[src/rtl/queue_pkg.sv]
// ----------------------------------------------------------------------------
// queue_pkg
//  Shared widths and the writer FSM state type for the clk_10khz byte queue.
//  DATA_W  : queue byte width
//  Q_DEPTH : queue capacity (q_len == Q_DEPTH means full)
//  LEN_W   : width of the queue occupancy bus (holds 0..Q_DEPTH)
// ----------------------------------------------------------------------------
package queue_pkg;
   localparam int DATA_W  = 8;
   localparam int Q_DEPTH = 8;
   localparam int LEN_W   = 4;

   typedef enum logic [1:0] {
      IDLE     = 2'd0,
      ENQ      = 2'd1,
      WAIT_ACK = 2'd2,
      BACKOFF  = 2'd3
   } qw_state_t;
endpackage

[src/rtl/sync_ff.sv]
// ----------------------------------------------------------------------------
// sync_ff
//  STAGES-flop synchronizer for a single asynchronous level (a request toggle).
//  clk_10khz : destination clock
//  reset     : asynchronous, active-high; clears every stage
//  d_i       : asynchronous input
//  q_o       : synchronized output (last stage)
// ----------------------------------------------------------------------------
module sync_ff #(
   parameter int STAGES = 2
) (
   input  logic clk_10khz,
   input  logic reset,
   input  logic d_i,
   output logic q_o
);
   logic [STAGES-1:0] sync_q;

   always_ff @(posedge clk_10khz or posedge reset) begin
      if (reset) sync_q <= '0;
      else       sync_q <= {sync_q[STAGES-2:0], d_i};
   end

   assign q_o = sync_q[STAGES-1];
endmodule

[src/rtl/queue_writer.sv]
// ----------------------------------------------------------------------------
// queue_writer
//  Takes bytes from a producer in another clock domain (toggle handshake) and
//  pushes them into the 8-deep byte queue with single-cycle enqueue strobes.
//  Retries while the queue rejects, dropping (and counting) the byte once the
//  retry budget is spent.
//  clk_10khz   : queue-domain clock
//  reset       : asynchronous, active-high
//  src_data    : producer byte, stable while a request is outstanding
//  src_req_tgl : producer request toggle (asynchronous)
//  src_ack_tgl : completion toggle back to producer (accepted or dropped)
//  q_data      : byte presented to the queue
//  q_enqueue   : one-cycle enqueue strobe
//  q_ack       : queue's registered ack, high the cycle after acceptance
//  q_len       : queue occupancy
//  busy        : high whenever the FSM is not idle
//  drop_pulse  : one-cycle pulse per dropped byte
//  drop_cnt    : saturating dropped-byte count
// ----------------------------------------------------------------------------
module queue_writer #(
   parameter int          SYNC_STAGES = 2,
   parameter int          Q_DEPTH     = queue_pkg::Q_DEPTH,
   parameter int          RETRY_GAP   = 4,
   parameter int unsigned MAX_RETRIES = 15
) (
   input  logic                          clk_10khz,
   input  logic                          reset,
   input  logic [queue_pkg::DATA_W-1:0]  src_data,
   input  logic                          src_req_tgl,
   output logic                          src_ack_tgl,
   output logic [queue_pkg::DATA_W-1:0]  q_data,
   output logic                          q_enqueue,
   input  logic                          q_ack,
   input  logic [queue_pkg::LEN_W-1:0]   q_len,
   output logic                          busy,
   output logic                          drop_pulse,
   output logic [7:0]                    drop_cnt
);
   import queue_pkg::*;

   localparam int RW = (MAX_RETRIES < 2) ? 1 : $clog2(MAX_RETRIES + 1);
   localparam int GW = (RETRY_GAP < 2) ? 1 : $clog2(RETRY_GAP + 1);

   qw_state_t         state_q, state_d;
   logic              req_sync, pending;
   logic              req_seen_q, req_seen_d;
   logic [DATA_W-1:0] data_q, data_d;
   logic              ack_tgl_q, ack_tgl_d;
   logic              enq_q, enq_d;
   logic              busy_q, busy_d;
   logic              drop_q, drop_d;
   logic [7:0]        drop_cnt_q, drop_cnt_d;
   logic [RW-1:0]     retry_q, retry_d;
   logic [GW-1:0]     gap_q, gap_d;
   logic [RW:0]       retry_inc;
   logic              has_room;

   sync_ff #(.STAGES(SYNC_STAGES)) u_req_sync (
      .clk_10khz (clk_10khz),
      .reset     (reset),
      .d_i       (src_req_tgl),
      .q_o       (req_sync)
   );

   // A request is outstanding while the synchronized toggle differs from
   // the last value we consumed.
   assign pending   = req_sync ^ req_seen_q;
   // Occupancy only pre-filters attempts; the queue's ack has the final say.
   assign has_room  = (q_len < LEN_W'(Q_DEPTH));
   assign retry_inc = {1'b0, retry_q} + (RW+1)'(1);

   always_comb begin
      state_d    = state_q;
      req_seen_d = req_seen_q;
      data_d     = data_q;
      ack_tgl_d  = ack_tgl_q;
      enq_d      = 1'b0;
      drop_d     = 1'b0;
      drop_cnt_d = drop_cnt_q;
      retry_d    = retry_q;
      gap_d      = gap_q;
      unique case (state_q)
         IDLE: begin
            if (pending) begin
               data_d     = src_data;
               req_seen_d = req_sync;
               retry_d    = '0;
               if (has_room) begin
                  state_d = ENQ;
                  enq_d   = 1'b1;
               end else begin
                  state_d = BACKOFF;
                  gap_d   = GW'(RETRY_GAP);
               end
            end
         end
         ENQ: state_d = WAIT_ACK;
         WAIT_ACK: begin
            if (q_ack) begin
               ack_tgl_d = ~ack_tgl_q;
               state_d   = IDLE;
            end else if (MAX_RETRIES != 0 && retry_inc == (RW+1)'(MAX_RETRIES)) begin
               drop_d     = 1'b1;
               drop_cnt_d = (drop_cnt_q == 8'hFF) ? drop_cnt_q : drop_cnt_q + 8'd1;
               ack_tgl_d  = ~ack_tgl_q;
               state_d    = IDLE;
            end else begin
               retry_d = retry_inc[RW-1:0];
               gap_d   = GW'(RETRY_GAP);
               state_d = BACKOFF;
            end
         end
         BACKOFF: begin
            if (gap_q <= GW'(1)) begin
               // Gap expired: try again, or wait another gap without
               // charging a retry if the queue is still full.
               if (has_room) begin
                  gap_d   = '0;
                  enq_d   = 1'b1;
                  state_d = ENQ;
               end else begin
                  gap_d = GW'(RETRY_GAP);
               end
            end else begin
               gap_d = gap_q - GW'(1);
            end
         end
         default: state_d = IDLE;
      endcase
      busy_d = (state_d != IDLE);
   end

   always_ff @(posedge clk_10khz or posedge reset) begin
      if (reset) begin
         state_q    <= IDLE;
         req_seen_q <= 1'b0;
         data_q     <= '0;
         ack_tgl_q  <= 1'b0;
         enq_q      <= 1'b0;
         busy_q     <= 1'b0;
         drop_q     <= 1'b0;
         drop_cnt_q <= '0;
         retry_q    <= '0;
         gap_q      <= '0;
      end else begin
         state_q    <= state_d;
         req_seen_q <= req_seen_d;
         data_q     <= data_d;
         ack_tgl_q  <= ack_tgl_d;
         enq_q      <= enq_d;
         busy_q     <= busy_d;
         drop_q     <= drop_d;
         drop_cnt_q <= drop_cnt_d;
         retry_q    <= retry_d;
         gap_q      <= gap_d;
      end
   end

   assign src_ack_tgl = ack_tgl_q;
   assign q_data      = data_q;
   assign q_enqueue   = enq_q;
   assign busy        = busy_q;
   assign drop_pulse  = drop_q;
   assign drop_cnt    = drop_cnt_q;
endmodule
[config.mk]
export PLATFORM = ihp-sg13g2
export DESIGN_NAME = queue_writer
export DESIGN_NICKNAME = d
export VERILOG_FILES = /design/src/rtl/queue_pkg.sv /design/src/rtl/sync_ff.sv /design/src/rtl/queue_writer.sv
export SDC_FILE = /design/constraint.sdc
export NUM_CORES = 1
export LEC_CHECK = 0
export BUFFER_PORTS_ARGS = -buffer_cell sg13g2_buf_4
export CAP_MARGIN = 10
export CORE_MARGIN = 22
export CORE_UTILIZATION = 43
export DETAILED_ROUTE_END_ITERATION = 10
export GPL_TIMING_DRIVEN = 0
export PLACE_DENSITY = 0.68
export RECOVER_POWER = 100
export SYNTH_ARGS = -nofsm -noshare
export SYNTH_HDL_FRONTEND = slang
export SYNTH_SLANG_ARGS = --single-unit
[constraint.sdc]
create_clock -name clk_10khz -period 1.25 [get_ports clk_10khz]
set_input_delay 0.0625 -clock clk_10khz [delete_from_list [all_inputs] [get_ports clk_10khz]]
set_output_delay 0.0625 -clock clk_10khz [all_outputs]
set_load 0.02 [all_outputs]
[ihp-sg13g2_excerpts/config.mk]
# Excerpt of ihp-sg13g2/config.mk
# The design's config.mk overrides what is set with ?=.
export DONT_USE_CELLS += \
sg13g2_lgcp_1 \
sg13g2_sighold \
sg13g2_slgcp_1 \
sg13g2_dfrbp_2
export MIN_ROUTING_LAYER    ?= Metal2
export MAX_ROUTING_LAYER    ?= Metal5
[ihp-sg13g2_excerpts/tech.lef]
# Excerpt of ihp-sg13g2/lef/sg13g2_tech.lef
LAYER Metal1
  TYPE ROUTING ;
  DIRECTION HORIZONTAL ;
  PITCH 0.42 ;
  WIDTH 0.16 ;
END Metal1
LAYER Metal2
  TYPE ROUTING ;
  DIRECTION VERTICAL ;
  PITCH 0.48 ;
  WIDTH 0.20 ;
END Metal2
LAYER Metal3
  TYPE ROUTING ;
  DIRECTION HORIZONTAL ;
  PITCH 0.42 ;
  WIDTH 0.20 ;
END Metal3
LAYER Metal4
  TYPE ROUTING ;
  DIRECTION VERTICAL ;
  PITCH 0.48 ;
  WIDTH 0.20 ;
END Metal4
LAYER Metal5
  TYPE ROUTING ;
  DIRECTION HORIZONTAL ;
  PITCH 0.42 ;
  WIDTH 0.20 ;
END Metal5
# Excerpt of ihp-sg13g2/lef/sg13g2_stdcell.lef
SITE CoreSite
  CLASS CORE ;
  SIZE 0.48 BY 3.78 ;
END CoreSite
[ihp-sg13g2_excerpts/setRC.tcl]
# Excerpt of ihp-sg13g2/setRC.tcl
# Resistance in kohm and capacitance in pF, per um of wire. Final timing uses extracted values instead.
set_layer_rc -layer Metal2 -resistance 2.53519E-03 -capacitance 1.69121E-04
set_layer_rc -layer Metal3 -resistance 1.54329E-03 -capacitance 1.82832E-04
set_layer_rc -layer Metal4 -resistance 6.31424E-04 -capacitance 1.66454E-04
set_layer_rc -layer Metal5 -resistance 6.84051E-04 -capacitance 8.57431E-05
set_wire_rc -signal -resistance 2.07259E-03 -capacitance 1.73072E-04
set_wire_rc -clock -resistance 2.48603E-03 -capacitance 1.44812E-04
[ihp-sg13g2_excerpts/cells.lib]
/* Parts of the Liberty data used for synthesis and timing (excerpt, values as in the source).
   Cells: for some kinds of gate, the type with the most total area after synthesis of run 1. Some
   cells of the worst setup path after synthesis of run 1 are included. Delay tables are given for
   some arcs of that path, cut to the rows and columns near its slews and loads. Of an arc's
   conditions, only those that set its delay on the path are kept. Further tables are examples, with
   their first few index points only. Other cells, attributes and tables are omitted. */
/* ihp-sg13g2/lib/sg13g2_stdcell_typ_1p20V_25C.lib */
library (sg13g2_stdcell_typ_1p20V_25C) {
  delay_model : table_lookup;
  capacitive_load_unit (1,pf);
  leakage_power_unit : "1pW";
  time_unit : "1ns";
  voltage_unit : "1V";
  nom_temperature : 25;
  nom_voltage : 1.2;
  operating_conditions (sg13g2_stdcell_typ_1p20V_25C) {
    process : 1;
    temperature : 25;
    voltage : 1.2;
  }
  power_lut_template (POWER_7x7ds1) {
    variable_1 : input_transition_time;
    variable_2 : total_output_net_capacitance;
  }
  lu_table_template (TIMING_DELAY_7x7ds1) {
    variable_1 : input_net_transition;
    variable_2 : total_output_net_capacitance;
  }
  power_lut_template (passive_POWER_7x1ds1) {
    variable_1 : input_transition_time;
  }
  cell (sg13g2_buf_4) {
    area : 14.5152;
    pin (X) {
      direction : "output";
      function : "A";
      max_capacitance : 1.2;
      timing () {
        related_pin : "A";
        timing_sense : positive_unate;
        timing_type : combinational;
        cell_fall (TIMING_DELAY_7x7ds1) {
          index_1 ("0.0186, 0.0966");
          index_2 ("0.001, 0.0936");
          values ( \
            "0.0624446, 0.126646", \
            "0.0998451, 0.165055" \
          );
        }
      }
    }
    pin (A) {
      direction : "input";
      capacitance : 0.00370215;
      rise_capacitance : 0.0038592;
      fall_capacitance : 0.00354511;
    }
  }
  cell (sg13g2_dfrbpq_1) {
    area : 48.9888;
    cell_leakage_power : 510.516;
    pin (Q) {
      direction : "output";
      function : "IQ";
      max_capacitance : 0.3;
      timing () {
        related_pin : "CLK";
        timing_sense : non_unate;
        timing_type : rising_edge;
        cell_rise (TIMING_DELAY_7x7ds1) {
          index_1 ("0.0186, 0.0966");
          index_2 ("0.0234, 0.039");
          values ( \
            "0.221556, 0.264872", \
            "0.259702, 0.303134" \
          );
        }
      }
    }
    pin (CLK) {
      direction : "input";
      capacitance : 0.00276968;
      rise_capacitance : 0.00296935;
      fall_capacitance : 0.00253673;
      internal_power () {
        rise_power (passive_POWER_7x1ds1) {
          index_1 ("0.0186, 0.0966");
          values ( \
            "0.0110468, 0.0106605" \
          );
        }
      }
    }
    pin (D) {
      direction : "input";
      capacitance : 0.00141962;
      rise_capacitance : 0.00140953;
      fall_capacitance : 0.00142972;
    }
    pin (RESET_B) {
      direction : "input";
      capacitance : 0.00508666;
      rise_capacitance : 0.00509659;
      fall_capacitance : 0.00507838;
    }
    ff (IQ,IQN) {
      clear : "RESET_B'";
      clocked_on : "CLK";
      next_state : "D";
    }
  }
  cell (sg13g2_inv_1) {
    area : 5.4432;
    cell_leakage_power : 63.0032;
    pin (Y) {
      direction : "output";
      function : "!(A)";
      max_capacitance : 0.3;
    }
    pin (A) {
      direction : "input";
      capacitance : 0.00286745;
      rise_capacitance : 0.0029192;
      fall_capacitance : 0.00281571;
    }
  }
  cell (sg13g2_mux2_1) {
    area : 18.144;
    cell_leakage_power : 246.339;
    pin (X) {
      direction : "output";
      function : "(!S*A0)+(S*A1)";
      max_capacitance : 0.3;
      timing () {
        related_pin : "S";
        timing_sense : negative_unate;
        timing_type : combinational;
        when : "(A0 * !A1)";
        cell_fall (TIMING_DELAY_7x7ds1) {
          index_1 ("0.0186, 0.0966, 0.174, 0.3294");
          index_2 ("0.001, 0.0234");
          values ( \
            "0.138607, 0.204684", \
            "0.171992, 0.237997", \
            "0.193266, 0.259153", \
            "0.223782, 0.289763" \
          );
        }
      }
      internal_power () {
        related_pin : "S";
        rise_power (POWER_7x7ds1) {
          index_1 ("0.0186, 0.0966, 0.174");
          index_2 ("0.001, 0.0234, 0.039");
          values ( \
            "0.00907677, 0.00945737, 0.00948487", \
            "0.00898543, 0.00934673, 0.00940513", \
            "0.00895423, 0.00924473, 0.00930633" \
          );
        }
      }
    }
    pin (A0) {
      direction : "input";
      capacitance : 0.00278055;
      rise_capacitance : 0.00282301;
      fall_capacitance : 0.00273808;
    }
    pin (A1) {
      direction : "input";
      capacitance : 0.00288461;
      rise_capacitance : 0.0029269;
      fall_capacitance : 0.00284232;
    }
    pin (S) {
      direction : "input";
      capacitance : 0.00505031;
      rise_capacitance : 0.00509659;
      fall_capacitance : 0.00500403;
    }
  }
  cell (sg13g2_nand4_1) {
    area : 10.8864;
    cell_leakage_power : 91.5718;
    pin (Y) {
      direction : "output";
      function : "!(A*B*C*D)";
      max_capacitance : 0.3;
      timing () {
        related_pin : "B";
        timing_sense : negative_unate;
        timing_type : combinational;
        cell_fall (TIMING_DELAY_7x7ds1) {
          index_1 ("0.0186, 0.0966");
          index_2 ("0.001, 0.0234, 0.039");
          values ( \
            "0.0712232, 0.249198, 0.371532", \
            "0.0971045, 0.281225, 0.404159" \
          );
        }
      }
    }
    pin (A) {
      direction : "input";
      capacitance : 0.00287103;
      rise_capacitance : 0.00290247;
      fall_capacitance : 0.00283958;
    }
    pin (B) {
      direction : "input";
      capacitance : 0.00301034;
      rise_capacitance : 0.00310698;
      fall_capacitance : 0.00291369;
    }
    pin (C) {
      direction : "input";
      capacitance : 0.00302907;
      rise_capacitance : 0.00313842;
      fall_capacitance : 0.00291972;
    }
    pin (D) {
      direction : "input";
      capacitance : 0.00299934;
      rise_capacitance : 0.00312127;
      fall_capacitance : 0.00287742;
    }
  }
  cell (sg13g2_nor2b_2) {
    area : 12.7008;
    pin (Y) {
      direction : "output";
      function : "!(A+!B_N)";
      max_capacitance : 0.6;
      timing () {
        related_pin : "B_N";
        timing_sense : positive_unate;
        timing_type : combinational;
        cell_rise (TIMING_DELAY_7x7ds1) {
          index_1 ("0.0966, 0.174, 0.3294");
          index_2 ("0.001, 0.0468, 0.078");
          values ( \
            "0.116584, 0.252127, 0.34221", \
            "0.14183, 0.278166, 0.368214", \
            "0.178896, 0.316831, 0.406917" \
          );
        }
      }
    }
    pin (A) {
      direction : "input";
      capacitance : 0.00567165;
      rise_capacitance : 0.00582798;
      fall_capacitance : 0.00551533;
    }
    pin (B_N) {
      direction : "input";
      capacitance : 0.00268047;
      rise_capacitance : 0.00272502;
      fall_capacitance : 0.00263592;
    }
  }
  cell (sg13g2_nor4_2) {
    area : 21.7728;
    pin (Y) {
      direction : "output";
      function : "!(A+B+C+D)";
      max_capacitance : 0.6;
      timing () {
        related_pin : "C";
        timing_sense : negative_unate;
        timing_type : combinational;
        cell_rise (TIMING_DELAY_7x7ds1) {
          index_1 ("0.0186, 0.0966");
          index_2 ("0.001, 0.0468, 0.078");
          values ( \
            "0.0914896, 0.366506, 0.550948", \
            "0.115165, 0.392629, 0.577629" \
          );
        }
      }
    }
    pin (A) {
      direction : "input";
      capacitance : 0.00575888;
      rise_capacitance : 0.00569235;
      fall_capacitance : 0.0058254;
    }
    pin (B) {
      direction : "input";
      capacitance : 0.00571716;
      rise_capacitance : 0.00569981;
      fall_capacitance : 0.0057345;
    }
    pin (C) {
      direction : "input";
      capacitance : 0.00567206;
      rise_capacitance : 0.00570015;
      fall_capacitance : 0.00564397;
    }
    pin (D) {
      direction : "input";
      capacitance : 0.00553397;
      rise_capacitance : 0.00571868;
      fall_capacitance : 0.00534926;
    }
  }
  cell (sg13g2_o21ai_1) {
    area : 9.072;
    cell_leakage_power : 126.64;
    pin (Y) {
      direction : "output";
      function : "!((A1+A2)*B1)";
      max_capacitance : 0.3;
    }
    pin (A1) {
      direction : "input";
      capacitance : 0.00337155;
      rise_capacitance : 0.00346418;
      fall_capacitance : 0.00327892;
    }
    pin (A2) {
      direction : "input";
      capacitance : 0.0033406;
      rise_capacitance : 0.00352754;
      fall_capacitance : 0.00315366;
    }
    pin (B1) {
      direction : "input";
      capacitance : 0.00320963;
      rise_capacitance : 0.00329962;
      fall_capacitance : 0.00311964;
    }
  }
}
# Yosys cells after proc, flatten, opt, wreduce, memory -nomap -nowiden
# Index checks and enable logic that the tools add are counted.
[word_totals]
register_bits = 32
inputBits = 16
output_inout_bits = 20
word_cells = 66
[classes]
n_addsub = 3
magnitude_cmp = 2
eq_ne = 9
muxes = 27
bitwise_logic = 4
n_reduce_logical = 10
[ops]
columns = ["cell", "count"]
rows = [
  ["3-bit two-way mux", 6],
  ["2-bit two-way mux", 6],
  ["4-bit two-way mux", 3],
  ["3-bit one-hot mux with 3 select lines", 1],
  ["8-bit by 1-bit adder with 8-bit output (second input constant)", 1],
  ["8-bit == test (second input constant)", 1],
  ["1-bit two-way mux", 8],
  ["2-bit != test (second input constant)", 4],
  ["2-bit one-hot mux with 4 select lines", 1],
  ["4-bit one-hot mux with 2 select lines", 1],
  ["4-bit AND reduction", 2],
  ["2-bit nonzero test", 3],
  ["4-bit by 1-bit adder with 5-bit output (second input constant)", 1],
  ["5-bit by 4-bit == test with 1-bit output (second input constant)", 1],
  ["5-bit AND reduction", 1],
  ["2-bit == test (second input constant)", 2],
  ["4-bit less-than comparator (second input constant)", 1],
  ["2-bit AND reduction", 2],
  ["3-bit by 1-bit less-or-equal comparator with 1-bit output (second input constant)", 1],
  ["1-bit inverter", 3],
  ["3-bit nonzero test", 1],
  ["3-bit by 1-bit subtractor with 3-bit output (second input constant)", 1],
  ["2-bit by 1-bit == test with 1-bit output (second input constant)", 1],
  ["2-bit zero test", 1],
  ["other kinds (2)", 2],
]

# Longest topological paths before layout
# Gate-level depths: netlist of run 1.
[logic_depth]
word_depth = 6
mapped_depth = 6
mapped_depth_nobuf = 5

# Hierarchy
# Synthesis of run 1 repeated with hierarchy kept, for this count alone.
[hier_totals]
hier_cells = 125
area_unflattened_um2 = 2592.8
[modules_own_cells]
columns = ["module", "instances", "cells_each", "area_per_inst_um2", "seq_area_each_um2"]
rows = [
  ["queue_writer", 1, 122, 2487.5, 1469.7],
  ["sync_ff", 1, 3, 105.2, 98.0],
]

# Least setup slack after synthesis of run 1
# OpenSTA, ideal clock, no wires.
[synth_path]
path_kind = "flip-flop to flip-flop"
start = "register state_q[1]"
end = "register drop_cnt_q[6], in the netlist drop_cnt[6]"
setup_ns = 0.122
arrival_time_ns = 0.912
required_ns = 1.128
path_slack_ns = 0.216
stages_incl_launch_ff = 6
n_path_buf = 1
period_less_slack_ns = 1.034
path_cell_list = "dfrbpq_1 > nor2b_2 > nand4_1 > buf_4 > nor4_2 > mux2_1"
[synth_via]
elab_chain_cells = 2
[synth_lines]
columns = ["item", "line", "source"]
rows = [
  ["start, declared", "queue_writer.sv:44", "qw_state_t state_q, state_d;"],
  ["start signal, assigned", "queue_writer.sv:146", "state_q <= state_d;"],
  ["2-bit == test", "queue_writer.sv:82", "unique case (state_q)"],
  ["4-bit AND reduction (no line)", "-", ""],
  ["end signal, assigned", "queue_writer.sv:153", "drop_cnt_q <= drop_cnt_d;"],
  ["end, declared", "queue_writer.sv:52", "logic [7:0] drop_cnt_q, drop_cnt_d;"],
]
# No other way between the ends.
# A chain may end at the register's enable or synchronous reset.

# Final worst setup path of run 1
# Same ends and word-level chain as after synthesis.

# Cells and area after synthesis of run 1, for the excerpt's cell types
[synth_cell_usage]
columns = ["cell", "count", "total_area_um2"]
rows = [
  ["dfrbpq_1", 32, 1567.6],
  ["mux2_1", 13, 235.9],
  ["o21ai_1", 8, 72.6],
  ["nand4_1", 6, 65.3],
  ["inv_1", 10, 54.4],
  ["buf_4", 2, 29.0],
  ["nor2b_2", 2, 25.4],
  ["nor4_2", 1, 21.8],
  ["other types (18)", 50, 484.4],
  ["total", 124, 2556.5],
]

# Slew, load and delay along the worst setup path after synthesis of run 1
# OpenSTA, ideal clock, no wires.
[synth_path_start]
path_kind = "flip-flop to flip-flop"
launch_clock_arrival_ns = 0.0000
[synth_arcs]
columns = ["cell", "arc", "edges", "input_transition_ns", "fanout", "output_load_pF", "arc_delay_ns", "t_out_ns"]
rows = [
  ["dfrbpq_1", "CLK to Q", "rise to rise", 0.0000, 8, 0.0274, 0.2234, 0.2234],
  ["nor2b_2", "B_N to Y", "rise to rise", 0.1189, 3, 0.0094, 0.1487, 0.3721],
  ["nand4_1", "B to Y", "rise to fall", 0.0594, 1, 0.0036, 0.1054, 0.4774],
  ["buf_4", "A to X", "fall to fall", 0.0813, 7, 0.0237, 0.1084, 0.5858],
  ["nor4_2", "C to Y", "fall to rise", 0.0348, 2, 0.0080, 0.1382, 0.7240],
  ["mux2_1", "S to X", "rise to fall", 0.1487, 1, 0.0014, 0.1876, 0.9116],
]
[synth_capture]
arrival_time_ns = 0.9116
required_ns = 1.1275
path_slack_ns = 0.2159

==> run metrics, run 1 <==
largest cells by area after synthesis dfrbpq_1 (61%), mux2_1 (9.2%), o21ai_1 (2.8%); post-CTS setup buffer count 0; Die X 121.1 um; worst reg-to-reg setup slack 0.09 ns; nets@finish ~190; CORE AREA 0.005806 mm^2; share of layout cells above drive strength 1 16.09%; Avg Vias per Cell 5.960; CTS clock-pin slew for the worst setup and hold paths around 0.040 ns; worst hold endpoint q_data[3]; most frequent cells in the layout dfrbpq_1 (32), buf_1 (26), buf_4 (21); routability cong. 0.5060; Setup Skew around 0.0038 ns; post-synth net total 140; clock root buffer master buf_4; final instance area between 0.003 and 0.004 mm^2; Max Cap Violations 0; Residual DRC 0; mapped cell area ~0.0026 mm^2; DP Area 0.003072 mm^2; Area Overhead vs Synth 21.15%; WL/cell 24.52 um; DR iter-0 viols 76; endpoints failing setup 0; Leak 187.0 nW; first-pass GRT wire length 7005 um; Critical Path Stages 5; CTS H-tree depth 3; fill count 322; Pwr per Cell Area 1014 mW/mm^2; routed vias roughly 1,000; Die Y 121.1 um; min Tclk post-route 1.156 ns; Critical Path RT 1.35 ns; worst min-delay path category input port to flip-flop; # diodes 0; kind of end point of the critical path flip-flop; number of global-route vias before repair around 1,100; post-route ant nets 0; Min Hold Slack ~0.04 ns; pin count of the biggest net entering global routing 9; RSZ-0062 raised after global routing no; Largest delay share family, worst path simple AND/OR/NAND/NOR gates; sequential share of the synthesized area between 60% and 70%; WP buf/inv 1; share of the synthesized area in the top cell type 61.32%; WL final 4267 um; Worst Path Max Fanout 8; Initial Util 44.03%; Yosys reg bits 32; R2R cell count 5; port bufs 32; tap cell count 0; Worst-Skew Late Latency 0.22 ns; most common cell after layout, fill and taps aside dfrbpq_1; fmax 0.8648 GHz; initial antenna violation count 0; library cells used by synthesis 26; CTS tree done; grt ovf 0; Fin. Hold Viols 0; area of the multi-input gates 901.8 um^2; VDD IR max 4521 uV; CTS Buf Count 9; I/O pin total 36; CP Cell Sequence nor2b_2 > nand4_1 > buf_4 > nor4_2 > mux2_1; Detail Placement HPWL 3413 um; reg-to-reg endpoint drop_cnt[6]; TritonRoute pass-1 iters 4; Crit path largest cell delay about 0.27 ns; Post-Synthesis Cells ~120; Tcrit/Tclk final 92.51%; CP Launch Type flip-flop; Seq. cell area 0.001568 mm^2; status complete, no violations; Reg2Reg Launch Point state_q[1]; synthesized area per cell about 20 um^2; clock sink count 32; routed wl Metal4 28 um; Slew @ Worst Pin approximately 0.24 ns; gr usage total 4.525%; Slew Limit Headroom 90.54%; Final Max Tran Viols 0; Bufs on Longest Clock Path 2; Worst Hold Depth 2; synth warn 1; dominant cell type by area after synthesis dfrbpq_1; wl on Metal2 2163 um; Metal3 wire len 2075 um; FP Rows 20; DIE AREA 0.01467 mm^2; slowest CP cell dfrbpq_1; Worst Path Class, Setup flip-flop to flip-flop; worst hold path startpoint src_data[3]; arrival time at the worst endpoint 1.26 ns; max-fanout violation count 0
[cell usage after synthesis]
cell type,number
a221oi_1,2
nor2_1,6
or2_1,1
inv_1,10
a21oi_1,5
nor2_2,1
xnor2_1,2
and2_1,1
nand3_1,4
dfrbpq_1,32
and3_1,1
nand4_1,6
nor3_1,5
nor2b_1,1
nand2b_1,6
buf_2,1
a21o_1,3
nor4_2,1
a22oi_1,1
mux2_1,13
or3_1,1
xor2_1,2
o21ai_1,8
nand2_1,7
nor2b_2,2
buf_4,2
[stage by stage]
| step | cells | worst slack (ns) | util, % | setup TNS (ns) | power (W) |
|---|---|---|---|---|---|
| after global placement | 156 | 0.1121 | 52.03 | 0 | 0.002733 |
| after floorplan | 124 | 0.2159 | - | 0 | 0.002426 |
| final | 174 | 0.09360 | 53.34 | 0 | 0.003140 |
| after detailed placement | 163 | -0.05472 | 52.91 | -0.2950 | 0.002776 |
| after CTS | 174 | 0.01585 | 55.75 | 0 | 0.003274 |
| after global routing | 174 | 0.02794 | 53.34 | 0 | 0.003299 |
[how the worst max path moves through the flow]
stage	startpoint	end
2_1_floorplan	state_q[1]	drop_cnt[6]
3_3_place_gp	state_q[1]	drop_cnt[6]
3_5_place_dp	state_q[0]	q_data[5]
4_1_cts	state_q[0]	q_data[5]
5_1_grt	state_q[0]	retry_q[2]
6_report	state_q[1]	drop_cnt[6]
[power breakdown]
part	switching, W	total (W)	internal [W]
Clock	0.000225	0.000488	0.000262
Sequential	0.000130	0.00194	0.00181
Combinational	0.000371	0.000715	0.000343
Total	0.000726	0.00314	0.00241
[final cells by class]
| type | instances | area share [%] |
|---|---|---|
| Sequential cell | 32 | 50.62 |
| Buffer | 3 | 1.172 |
| Clock buffer | 9 | 4.218 |
| Timing Repair Buffer | 41 | 13.12 |
| Inverter | 10 | 1.757 |
| Multi-Input combinational cell | 79 | 29.12 |
[cells by family after synthesis]
logic type             share of synthesized area [%]
XOR/XNOR                                       2.271
buffers and inverters                          3.620
AND/OR/NAND/NOR                                15.90
flip-flops                                     61.32
AO/OA/AOI/OAI                                  7.664
multiplexers                                   9.227
[sequential cells by signal (all words and copies together) (netlist names)]
register           count
drop_cnt               8
q_data                 8
retry_q                4
gap_q                  3
state_q                2
u_req_sync.sync_q      2
busy                   1
drop_pulse             1
q_enqueue              1
req_seen_q             1
src_ack_tgl            1
[timing repair]
action	4_1_cts	5_1_grt
pin swaps	0	1
endpoints found under the hold margin	2	0
setup endpoints to repair	6	7
hold buffers	2	0
resized for setup	1	2
[routing by layer]
| layer | global-route usage [%] | share of wire (%) |
|---|---|---|
| Metal2 | 10.94 | 51 |
| Metal3 | 7.577 | 49 |
| Metal4 | 0 | 0.66 |
| Metal5 | 0 | 0 |
Note: power is estimated with default switching activity, not from simulation.
==> inputs of run 2 (changes only) <==
- PLACE_DENSITY: 0.68 -> 0.69
==> run metrics, run 2 (same netlist as run 1, synthesis figures left out) <==
Die X 121.1 um; share of layout cells above drive strength 1 ~17%; most frequent cells in the layout dfrbpq_1 (31), buf_1 (25), buf_4 (21); grt ovf 0; top routing layer used Metal4; Die Y 121.1 um; CTS tree done; WL/cell 25.20 um; Seq. cell area 0.001569 mm^2; Fin. Hold Viols 0; # diodes 0; pin count of the biggest net entering global routing 9; Tcrit/Tclk final between 90% and 100%; FP Rows 20; routability cong. slightly above 0.5; Slew Limit Headroom 90.65%; final instance area 0.003095 mm^2; WL final 4385 um; clock root buffer master buf_4; area of the multi-input gates 896.3 um^2; DR iter-0 viols 47; Max Cap Violations 0; Worst Path Class, Setup flip-flop to flip-flop; Clock power frac 15.6%; Leak 188.6 nW; wl on Metal2 2252 um; worst min-delay path category input port to flip-flop; Area Overhead vs Synth 21.08%; TritonRoute pass-1 iters 4; DIE AREA roughly 0.015 mm^2; min Tclk post-route 1.167 ns; Worst-Skew Late Latency between 0.2 and 0.25 ns; clock sink count 32; DP Area 0.003072 mm^2; routed vias around 1,000; routed wl Metal4 29 um; nets@finish 192; Avg Vias per Cell around 6.0; Final Max Tran Viols 0; number of global-route vias before repair 1,076; Detail Placement HPWL 3420 um; Bufs on Longest Clock Path 2; arrival time at the worst endpoint 1.27 ns; Slew @ Worst Pin roughly 0.23 ns; kind of end point of the critical path flip-flop; Critical Path RT 1.35 ns; CORE AREA roughly 0.0058 mm^2; initial antenna violation count 0; Residual DRC 0; CTS Buf Count 9; Sw Pwr 0.0007333 W; Setup Skew about 0.0027 ns; sequential cell fraction of total power 61.8%; tap cell count 0; CP Launch Type flip-flop; CTS H-tree depth 3; VDD IR max approximately 6700 uV; RSZ-0062 raised after global routing no; Pwr per Cell Area 1016 mW/mm^2; fmax roughly 0.86 GHz; I/O pin total 36; post-CTS setup buffer count 0; max-fanout violation count 0; switching share of power a little under a quarter; Comb pwr share 22.6%; most common cell after layout, fill and taps aside dfrbpq_1; Power Total ~0.0031 W; post-route ant nets 0; port bufs 32; Initial Util 44.03%; Worst Path Max Fanout 8; internal power around 0.0024 W; first-pass GRT wire length 6775 um; Metal3 wire len 2104 um; gr usage total 4.453%; fill count 311; CTS clock-pin slew for the worst setup and hold paths 0.04 ns; status complete, no violations; endpoints failing setup 0
[run 2: cell types whose count changed in the layout (fill, tap and decap cells not counted)]
cell / delta
buf_1: -1
dfrbpq_2: +1
nand2b_2: -1
dfrbpq_1: -1
nand2b_1: +1
buf_2: +1
[run 2: timing repair]
item / 4_1_cts / 5_1_grt
endpoints found under the setup margin: 6 / 7
gates cloned: 0 / 0
resized for setup: 1 / 2
hold buffers: 2 / 0
endpoints found under the hold margin: 2 / 0
pin swaps: 0 / 0
[run 2: worst paths after layout]
check	cells after the start	slack, ns	endpoint	startpoint
worst max-delay path	7	0.08	q_data[4]	state_q[0]
worst min register to register	0	0.20	u_req_sync.sync_q[1]	u_req_sync.sync_q[0]
worst min-delay path	2	0.04	q_data[0]	src_data[0]
worst max register to register	7	0.08	q_data[4]	state_q[0]
min in group asynchronous	3	0.31	q_data[4]	reset
max in group asynchronous	5	0.39	state_q[1]	reset
[run 2: per-layer routing]
metal   track usage, %  vias to the layer above
Metal1               -                      559
Metal5               0                        -
Metal4               0                        0
Metal2           11.28                      472
Metal3           7.079                       11
[run 2: stage by stage]
stage / TNS (ns) / hold slack [ns] / instances / worst slack, ns / utilization (%)
final: 0 / 0.03525 / 174 / 0.08283 / 53.31
after global routing: 0 / 0.01383 / 174 / 0.0007138 / 53.31
after CTS: 0 / 0.02814 / 174 / 0.02371 / 55.75
after detailed placement: -0.1963 / 0.1549 / 163 / -0.04101 / 52.91
after global placement: 0 / 0.1544 / 156 / 0.1034 / 52.03
after floorplan: 0 / 0.09473 / 124 / 0.2159 / -
[run 2: area by class of cell]
type | count | area share [%]
Multi-Input combinational cell | 79 | 28.96
Clock buffer | 9 | 4.220
Inverter | 10 | 1.758
Buffer | 3 | 1.231
Sequential cell | 32 | 50.70
Timing Repair Buffer | 41 | 13.13
[run 2: power groups by stage]
stage / registers, W / clock network [W] / logic [W]
after CTS: 0.00195 / 0.000503 / 0.000825
after global routing: 0.00197 / 0.000539 / 0.000776
after floorplan: 0.00203 / 0 / 0.000399
final: 0.00194 / 0.000491 / 0.000712
after detailed placement: 0.00196 / 0 / 0.000813
after global placement: 0.00195 / 0 / 0.000782
[run 2: critical path, cell delays in order, from the launching register on]
cell	delay, ns
dfrbpq_1	0.19
buf_4	0.08
buf_2	0.11
nor2_2	0.09
nand2b_1	0.15
buf_2	0.13
buf_2	0.13
mux2_1	0.15
